===== src/rtl/alu_pipeline_v2.sv =====
// Four-stage integer ALU pipe (issue -> operand collect -> execute -> writeback)
// with per-stage valid registers and ready/valid back-pressure from the PRF.
module alu_pipeline_v2 #(
  parameter int  PRF_BANK_COUNT     = 4,
  parameter int  PR_COUNT           = 64,
  parameter int  ROB_ENTRIES        = 64,
  localparam int LOG_PRF_BANK_COUNT = $clog2(PRF_BANK_COUNT),
  localparam int LOG_PR_COUNT       = $clog2(PR_COUNT),
  localparam int LOG_ROB_ENTRIES    = $clog2(ROB_ENTRIES)
) (
  input  logic                                 CLK,
  input  logic                                 RST,
  input  logic                                 issue_valid,
  input  logic [3:0]                           issue_op,
  input  logic                                 issue_is_imm,
  input  logic [31:0]                          issue_imm,
  input  logic                                 issue_A_unneeded,
  input  logic                                 issue_A_forward,
  input  logic                                 issue_B_forward,
  input  logic [LOG_PRF_BANK_COUNT-1:0]        issue_A_bank,
  input  logic [LOG_PRF_BANK_COUNT-1:0]        issue_B_bank,
  input  logic [LOG_PR_COUNT-1:0]              issue_dest_PR,
  input  logic [LOG_ROB_ENTRIES-1:0]           issue_ROB_index,
  input  logic                                 A_reg_read_valid,
  input  logic                                 B_reg_read_valid,
  input  logic [PRF_BANK_COUNT-1:0][31:0]      reg_read_data_by_bank,
  input  logic [PRF_BANK_COUNT-1:0][31:0]      forward_data_by_bank,
  output logic                                 issue_ready,
  output logic                                 WB_valid,
  output logic [31:0]                          WB_data,
  output logic [LOG_PR_COUNT-1:0]              WB_PR,
  output logic [LOG_ROB_ENTRIES-1:0]           WB_ROB_index,
  input  logic                                 WB_ready
);

  typedef struct packed {
    logic [3:0]                    op;
    logic                          is_imm;
    logic [31:0]                   imm;
    logic                          a_unneeded;
    logic                          a_fwd;
    logic                          b_fwd;
    logic [LOG_PRF_BANK_COUNT-1:0] a_bank;
    logic [LOG_PRF_BANK_COUNT-1:0] b_bank;
    logic [LOG_PR_COUNT-1:0]       pr;
    logic [LOG_ROB_ENTRIES-1:0]    rob;
  } oc_op_t;

  oc_op_t                     oc;
  logic                       oc_valid, oc_first, a_saved, b_saved;
  logic [31:0]                a_val, b_val;
  logic                       ex_valid;
  logic [3:0]                 ex_op;
  logic [31:0]                ex_a, ex_b, ex_res;
  logic [LOG_PR_COUNT-1:0]    ex_pr;
  logic [LOG_ROB_ENTRIES-1:0] ex_rob;

  logic        a_need, b_need, a_arrive, b_arrive, a_ok, b_ok;
  logic [31:0] a_in, b_in, a_opnd, b_opnd;
  logic        wb_adv, ex_accept, oc_adv;
  logic [4:0]  shamt;

  // A forwarded operand is only on the forward bus during the first OC cycle.
  assign a_need   = !oc.a_unneeded;
  assign b_need   = !oc.is_imm;
  assign a_arrive = oc.a_fwd ? oc_first : A_reg_read_valid;
  assign b_arrive = oc.b_fwd ? oc_first : B_reg_read_valid;
  assign a_in     = oc.a_fwd ? forward_data_by_bank[oc.a_bank] : reg_read_data_by_bank[oc.a_bank];
  assign b_in     = oc.b_fwd ? forward_data_by_bank[oc.b_bank] : reg_read_data_by_bank[oc.b_bank];
  assign a_ok     = !a_need || a_saved || a_arrive;
  assign b_ok     = !b_need || b_saved || b_arrive;
  assign a_opnd   = !a_need ? 32'd0 : (a_saved ? a_val : a_in);
  assign b_opnd   = oc.is_imm ? oc.imm : (b_saved ? b_val : b_in);

  assign wb_adv      = !WB_valid || WB_ready;
  assign ex_accept   = !ex_valid || wb_adv;
  assign oc_adv      = oc_valid && a_ok && b_ok && ex_accept;
  assign issue_ready = !oc_valid || oc_adv;

  assign shamt = ex_b[4:0];

  always_comb begin
    ex_res = '0;
    case (ex_op)
      4'b1000: ex_res = ex_a - ex_b;
      4'b1101: ex_res = $unsigned($signed(ex_a) >>> shamt);
      4'b1111: ex_res = ex_b;
      default: begin
        case (ex_op[2:0])
          3'd0: ex_res = ex_a + ex_b;
          3'd1: ex_res = ex_a << shamt;
          3'd2: ex_res = {31'd0, $signed(ex_a) < $signed(ex_b)};
          3'd3: ex_res = {31'd0, ex_a < ex_b};
          3'd4: ex_res = ex_a ^ ex_b;
          3'd5: ex_res = ex_a >> shamt;
          3'd6: ex_res = ex_a | ex_b;
          default: ex_res = ex_a & ex_b;
        endcase
      end
    endcase
  end

  always_ff @(posedge CLK) begin
    if (RST) begin
      oc_valid     <= 1'b0;
      oc_first     <= 1'b0;
      a_saved      <= 1'b0;
      b_saved      <= 1'b0;
      ex_valid     <= 1'b0;
      WB_valid     <= 1'b0;
      WB_data      <= '0;
      WB_PR        <= '0;
      WB_ROB_index <= '0;
    end else begin
      if (issue_ready) begin
        oc_valid <= issue_valid;
        oc_first <= 1'b1;
        a_saved  <= 1'b0;
        b_saved  <= 1'b0;
        oc       <= '{op: issue_op, is_imm: issue_is_imm, imm: issue_imm,
                      a_unneeded: issue_A_unneeded, a_fwd: issue_A_forward,
                      b_fwd: issue_B_forward, a_bank: issue_A_bank,
                      b_bank: issue_B_bank, pr: issue_dest_PR, rob: issue_ROB_index};
      end else begin
        // Stalled in OC: latch whatever operands showed up this cycle.
        oc_first <= 1'b0;
        if (a_need && !a_saved && a_arrive) begin
          a_saved <= 1'b1;
          a_val   <= a_in;
        end
        if (b_need && !b_saved && b_arrive) begin
          b_saved <= 1'b1;
          b_val   <= b_in;
        end
      end
      if (ex_accept) begin
        ex_valid <= oc_adv;
        if (oc_adv) begin
          ex_op  <= oc.op;
          ex_a   <= a_opnd;
          ex_b   <= b_opnd;
          ex_pr  <= oc.pr;
          ex_rob <= oc.rob;
        end
      end
      if (wb_adv) begin
        WB_valid <= ex_valid;
        if (ex_valid) begin
          WB_data      <= ex_res;
          WB_PR        <= ex_pr;
          WB_ROB_index <= ex_rob;
        end
      end
    end
  end

endmodule


===== config.mk =====
export PLATFORM = asap7
export DESIGN_NAME = alu_pipeline_v2
export DESIGN_NICKNAME = d
export VERILOG_FILES = /design/src/rtl/alu_pipeline_v2.sv
export SDC_FILE = /design/constraint.sdc
export NUM_CORES = 1
export LEC_CHECK = 0
export BUFFER_PORTS_ARGS = -buffer_cell BUFx4_ASAP7_75t_R
export CAP_MARGIN = 30
export CORE_ASPECT_RATIO = 1.2
export CORE_MARGIN = 1
export CORE_UTILIZATION = 33
export CORNER = BC
export CTS_CLUSTER_SIZE = 30
export DETAILED_ROUTE_END_ITERATION = 10
export GPL_TIMING_DRIVEN = 0
export PLACE_DENSITY_LB_ADDON = 0.05
export SYNTH_ARGS = -nofsm -noshare
export SYNTH_HDL_FRONTEND = slang
export SYNTH_SLANG_ARGS = --single-unit
export TNS_END_PERCENT = 100

===== constraint.sdc =====
# times in ps, capacitances in fF
create_clock -name CLK -period 350 [get_ports CLK]
set_input_delay 17.5 -clock CLK [delete_from_list [all_inputs] [get_ports CLK]]
set_output_delay 17.5 -clock CLK [all_outputs]
set_load 3 [all_outputs]

==> impl_metrics.ini, run 1 <==
[placed_design]
place_congestion = 0.697
numPortBuffers = 362
placed_area_um2 = 434
dp_hpwl_um = 14000
post-place-ws_ps = -103

[drt]
wl_m3_um = 8300
dr_wl_m4_um = 1630
vias = 38100
routed_wl_um = 16900
first_iter_violations = 898
ant_nets = 0
wl_m2_um = 5990
dr.pass1.iters = 6
drc = 0
routed_via_density = 8.45
avgRoutedWirePerCell_um = 3.75

[timing]
fin_worst_skew_ps = 9.94
setup_viol = 2
min_period_ps = 432
timing.hold.ws_ps = 1.97
hold_violations = 0
grt_setup_unrepaired = yes
fin_crit_sh = 1.23
fin_ws_ps = -81.9
drv_slew = 0
tns_ps = -105
tightest_slew_ps = 81.3
max_freq_mhz = 2320
slew_headroom = 0.746

[clocking]
h-tree-depth = 1
cts_tree = done
cts-root-buf = BUFx8
path_clk_slew_ps = 15
ctsLongestPathBuffers = 3
clk_latency_ps = 73
cts_buffers = 15
numClockSinks = 250

[worst_setup_path]
endpoint_kind = flop
slowest_delay_ps = 52
r2r_start = ex_a[10]
rr_endpoint = WB_data[0]
rr_worst_depth = 18
critPathKind = reg -> reg
r2r_setup_slack_ps = -82
crit_arrival_ps = 487
cp_cell_sequence = BUFx6f, INVx3, AO22x2, AO32x1, AO222x2, AO21x2, AO21x2, OA211x2, AO211x2, NAND2x2, FAx1, AND3x1, AO21x1, OR3x1, OA211x2, AO221x1, AO21x1, AOI221x1
path_max_fanout = 6
critical_path.startpoint = ex_a[10]
critical_path_required_ps = 405
critical-path-slowest-cell = DFFHQNx2
critPathLaunchType = flop

[synth]
syn_area_um2 = 387
avgSynthCellArea_um2 = 0.111
ys_async_sr_fraction = 0
yosysMostFrequentCell = NAND2x1
synthCells = 3494
synth_top_area_frac = 0.188
synth_warnings = 1
synthTopCellsByCount = NAND2x1 (490), OA211x2 (486), BUFx2 (301)
ys_seq_area_frac = 0.188
synthesis.nets = 3815
synth_area_leaders = DFFHQNx1 (19%), OA211x2 (15%), NAND2x1 (11%)
yosys_most_used_dff = DFFHQNx1
synth_seq_cells = 250
synth_cell_types = 48
synth_largest_area_cell = DFFHQNx1

[cells_and_area]
nFillCells = 6426
antenna_cells = 0
design_area_um2 = 463
drive_gt1_frac = 0.520
fin_nets = 4479
area.growth.synth_to_final_pct = 19.8

[pwr]
power_leakage_uw = 0.314
power.density_mw_per_mm2 = 28200
total_power_uw = 13100
vdd_drop_max_v = 0.00677

[die]
die_y_um = 39.5
placementRows = 138
die_w_um = 33.3
pin_count = 364
initial_core_util = 0.333
coreArea_mm2 = 0.00116
dieArea_mm2 = 0.00131

[run_status]
violations = setup timing
status = finished with violations

[grt]
grt_pass1_vias = 32900
grt_pass1_wl_um = 22900
grt-ovfl-total = 0
grt.total_usage = 0.147
grt_max_degree = 29

[worst_hold_path]
min_path_cells = 5
hold_end = oc[41]
hp-start = issue_imm[22]
hp-class = in -> reg

[flow_run]
max_cap_viol_count = 0
cell usage in the layout, fill, tap and decap left out, drive strengths merged, types with 4 or more instances in the layout:
cell	synthesis	final
OR2	91	91
XNOR2	68	68
OAI21	25	25
AND4	18	18
OR3	285	285
AOI221	21	21
AO21	225	225
AO222	4	4
AO211	6	6
AO32	9	9
OA22	11	11
AOI211	11	11
BUF	341	1011
XOR2	32	32
OA211	486	486
AO221	32	32
OA33	13	13
AOI21	77	77
OAI22	7	7
OA21	218	218
AND3	106	106
DFFHQN	250	250
NAND2	490	490
OA222	12	12
AOI22	6	6
AND2	128	128
OA31	10	10
NOR2	131	131
MAJ	37	37
AO22	44	44
INV	254	257
OR4	21	21
AND5	5	5
cell type report:
type	count	area [µm²]	share of cell area
multi-input combinational	2649	277	0.598
sequential	250	73.0	0.158
tap	346	10.1	0.0218
timing repair buffer	652	59.1	0.128
clock buffer	23	5.77	0.0125
buffer	336	26.5	0.0571
inverter	254	11.4	0.0247
clock inverter	3	0.365	0.000787
layer usage:
layer,GRT usage,part of all wire,vias up
M1,-,-,13800
M2,0.307,0.35,21100
M5,0.0504,0.056,22
M7,0.00469,0.0037,-
M6,0.000187,0.00065,10
M3,0.311,0.49,2766
M4,0.0424,0.096,485
cell families after synthesis:
| family | after synthesis | synth area share |
|---|---|---|
| compound gates | 1225 | 0.366 |
| simple gates | 1284 | 0.294 |
| fa+ha+maj | 40 | 0.0141 |
| xor+xnor | 100 | 0.0415 |
| flops | 250 | 0.188 |
| buf+inv | 595 | 0.0958 |
power breakdown:
part / switching (µW) / internal [µW]
sequential: 288 / 1740
clock: 417 / 465
combinational: 5330 / 4810
how the worst max path moves through the flow:
stage	to	slack (ps)	cells after the start
2_1_floorplan	WB_data[0]	-46	18
3_3_place_gp	WB_data[0]	-104	18
3_5_place_dp	WB_data[0]	-103	18
4_1_cts	WB_data[0]	-74	18
5_1_grt	WB_data[0]	-83	18
6_report	WB_data[0]	-82	18
metrics by stage:
stage	std cells	util
after global placement	4202	0.373
after global routing	4513	0.398
after floorplan	3494	-
after CTS	4497	0.397
after detailed placement	4202	0.373
final	4513	0.398
what timing repair did:
action                                  in CTS  in global routing
resized for setup                           60                 14
hold endpoints to repair                    85                  0
pin swaps                                   18                 18
setup buffers                               39                 18
hold buffers                               233                  0
endpoints found under the setup margin      14                  7
flip-flops by register name, indices dropped and copies added, names as in the netlist, 4 cells and up:
name / cells
oc: 56
WB_data: 32
a_val: 32
b_val: 32
ex_a: 32
ex_b: 32
WB_PR: 6
WB_ROB_index: 6
ex_pr: 6
ex_rob: 6
ex_op: 4
worst max-delay path: cells and delay by family (launching register included):
family	cells	cell delay [ps]
flip-flops	1	52
AO/OA/AOI/OAI	12	263
AND/OR/NAND/NOR	3	52
adder cells (fa/ha/maj)	1	19
buffers and inverters	2	26
No activity file was read; power rests on OpenSTA's default activity.
==> run 2: changes to the inputs <==
--- a/config.mk
+++ b/config.mk
@@ -5,8 +5,11 @@
 export SDC_FILE = /design/constraint.sdc
 export NUM_CORES = 1
 export LEC_CHECK = 0
+export ABC_AREA = 1
 export BUFFER_PORTS_ARGS = -buffer_cell BUFx4_ASAP7_75t_R
 export CAP_MARGIN = 30
+export CELL_PAD_IN_SITES_DETAIL_PLACEMENT = 1
+export CELL_PAD_IN_SITES_GLOBAL_PLACEMENT = 2
 export CORE_ASPECT_RATIO = 1.2
 export CORE_MARGIN = 1
 export CORE_UTILIZATION = 33
==> run 2 against run 1 <==
Net effect: the run still ends with setup timing unresolved; core utilization is 0.12 points lower; sequential share of layout area is 0.97 points lower; maximum frequency is 22% higher; largest power group unchanged.
==> impl_metrics.ini, run 2 <==
[run_status]
status = finished with violations
violations = setup timing

[placed_design]
numPortBuffers = 362
post-place-ws_ps = -82.9
dp_hpwl_um = 17300
place_congestion = 0.679

[grt]
grt_max_degree = 26
grt_pass1_wl_um = 27100
grt-ovfl-total = 0
grt_pass1_vias = 35600
grt.total_usage = 0.170

[clocking]
cts_tree = done
path_clk_slew_ps = 15
clk_latency_ps = 70
numClockSinks = 250
cts-root-buf = BUFx8
ctsLongestPathBuffers = 3
cts_buffers = 16
h-tree-depth = 1

[die]
dieArea_mm2 = 0.00140
die_y_um = 40.7
die_w_um = 34.3
coreArea_mm2 = 0.00124
placementRows = 143
pin_count = 364
initial_core_util = 0.332

[timing]
min_period_ps = 354
hold_violations = 0
fin_ws_ps = -3.93
grt_setup_unrepaired = yes
tightest_slew_ps = 101
fin_crit_sh = 1.01
slew_headroom = 0.685
tns_ps = -3.93
setup_viol = 1
max_freq_mhz = 2830
drv_slew = 0
fin_worst_skew_ps = 8.63

[worst_setup_path]
endpoint_kind = flop
critPathLaunchType = flop
critPathKind = reg -> reg
path_max_fanout = 5
crit_arrival_ps = 414
critical_path_required_ps = 410

[synth]
synthCells = 3956
yosysMostFrequentCell = AO21x1
synth_largest_area_cell = DFFHQNx1
synth_area_leaders = DFFHQNx1 (18%), AO21x1 (15%), OAI21x1 (11%)
ys_async_sr_fraction = 0
synthesis.nets = 4277
synth_warnings = 1
ys_seq_area_frac = 0.177
synth_top_area_frac = 0.177
synth_seq_cells = 250
synthTopCellsByCount = AO21x1 (701), INVx1 (488), NAND2x1 (434)
syn_area_um2 = 413
synth_cell_types = 40
avgSynthCellArea_um2 = 0.104
yosys_most_used_dff = DFFHQNx1

[drt]
routed_via_density = 8.01
wl_m3_um = 10900
avgRoutedWirePerCell_um = 4.08
vias = 40200
drc = 0
first_iter_violations = 548
dr.pass1.iters = 5
routed_wl_um = 20500
wl_m2_um = 7040
ant_nets = 0
dr_wl_m4_um = 1620

[cells_and_area]
final_common_cell = AO21x1
drive_gt1_frac = 0.328
antenna_cells = 0
fin_nets = 4970
largest_reg_flops = 56
layout_common_cells = AO21x1 (701), BUFx2 (486), INVx1 (462)
area.growth.synth_to_final_pct = 19.7
largest-register = oc
final_util = 0.397

[pwr]
vdd_drop_max_v = 0.00989
power_leakage_uw = 0.308
total_power_uw = 14600
power.density_mw_per_mm2 = 29500

[worst_hold_path]
hp-class = in -> reg

[flow_run]
max_cap_viol_count = 0
-- run 2: final timing paths --
| check | start | endpoint | slack, ps | depth (start not counted) |
|---|---|---|---|---|
| worst max-delay path | ex_a[20] | WB_data[0] | -4 | 17 |
| worst min-delay path | forward_data_by_bank[67] | b_val[3] | 5 | 6 |
| worst max register to register | ex_a[20] | WB_data[0] | -4 | 17 |
| worst min register to register | oc[7] | ex_pr[1] | 32 | 1 |
-- run 2: power breakdown --
| part | switching, µW | internal [µW] | total (µW) |
|---|---|---|---|
| registers | 401 | 1790 | 2190 |
| logic | 7190 | 4270 | 11500 |
| clock network | 442 | 494 | 936 |
-- run 2: cells by family after synthesis --
family	share of synthesized area
AOI/OAI and AO/OA	0.456
and+or+nand+nor	0.226
buffers and inverters	0.109
DFF	0.177
xor gates and xnor gates	0.0249
adders and majority gates	0.00752
-- run 2: routing by layer --
metal,track usage,vias to the layer above
M1,-,14600
M2,0.341,22800
M3,0.390,2356
M4,0.0373,348
M5,0.0485,2
M6,0,2
M7,0,-
-- run 2: timing repair --
item                                    4_1_cts  5_1_grt
hold endpoints to repair                     87        0
setup buffers                                32       42
endpoints found under the setup margin       16        6
gates resized for setup                      73       37
pin swaps                                    30       31
hold buffers                                241        0
-- run 2: metrics by stage --
stage | cell area (µm²) | instances | hold slack (ps)
after global placement | 460 | 4676 | 34.9
final | 494 | 5017 | 5.03
after CTS | 490 | 4975 | 0.0453
after detailed placement | 460 | 4676 | 35.8
after floorplan | 413 | 3956 | 21.1
after global routing | 494 | 5017 | 3.72
-- run 2: cell type report --
cell class / count / area [µm²]
Sequential cell: 250 / 73.1
Fill cell: 8630 / 750
Tap cell: 358 / 10.4
Multi-Input combinational cell: 2912 / 296
Clock inverter: 6 / 1.33
Timing Repair Buffer: 677 / 61.1
Buffer: 295 / 24.0
Inverter: 497 / 22.5
Clock buffer: 22 / 5.95
-- run 2: critical path, cell delays in order (launching register included) --
cell and delay (ps):
DFFHQNx2 58, INVx2 23, NAND2x1 22, OAI21x1 19, AOI21x1 17, OAI21x1 10
NOR2x1 13, NAND2x2 11, AND2x2 19, OAI21x1 12, OAI21x1 11, AOI21x1 16
FAx1 16, OR4x1 32, AND5x2 19, OAI21x1 8, OAI21x1 14, AOI21x1 10
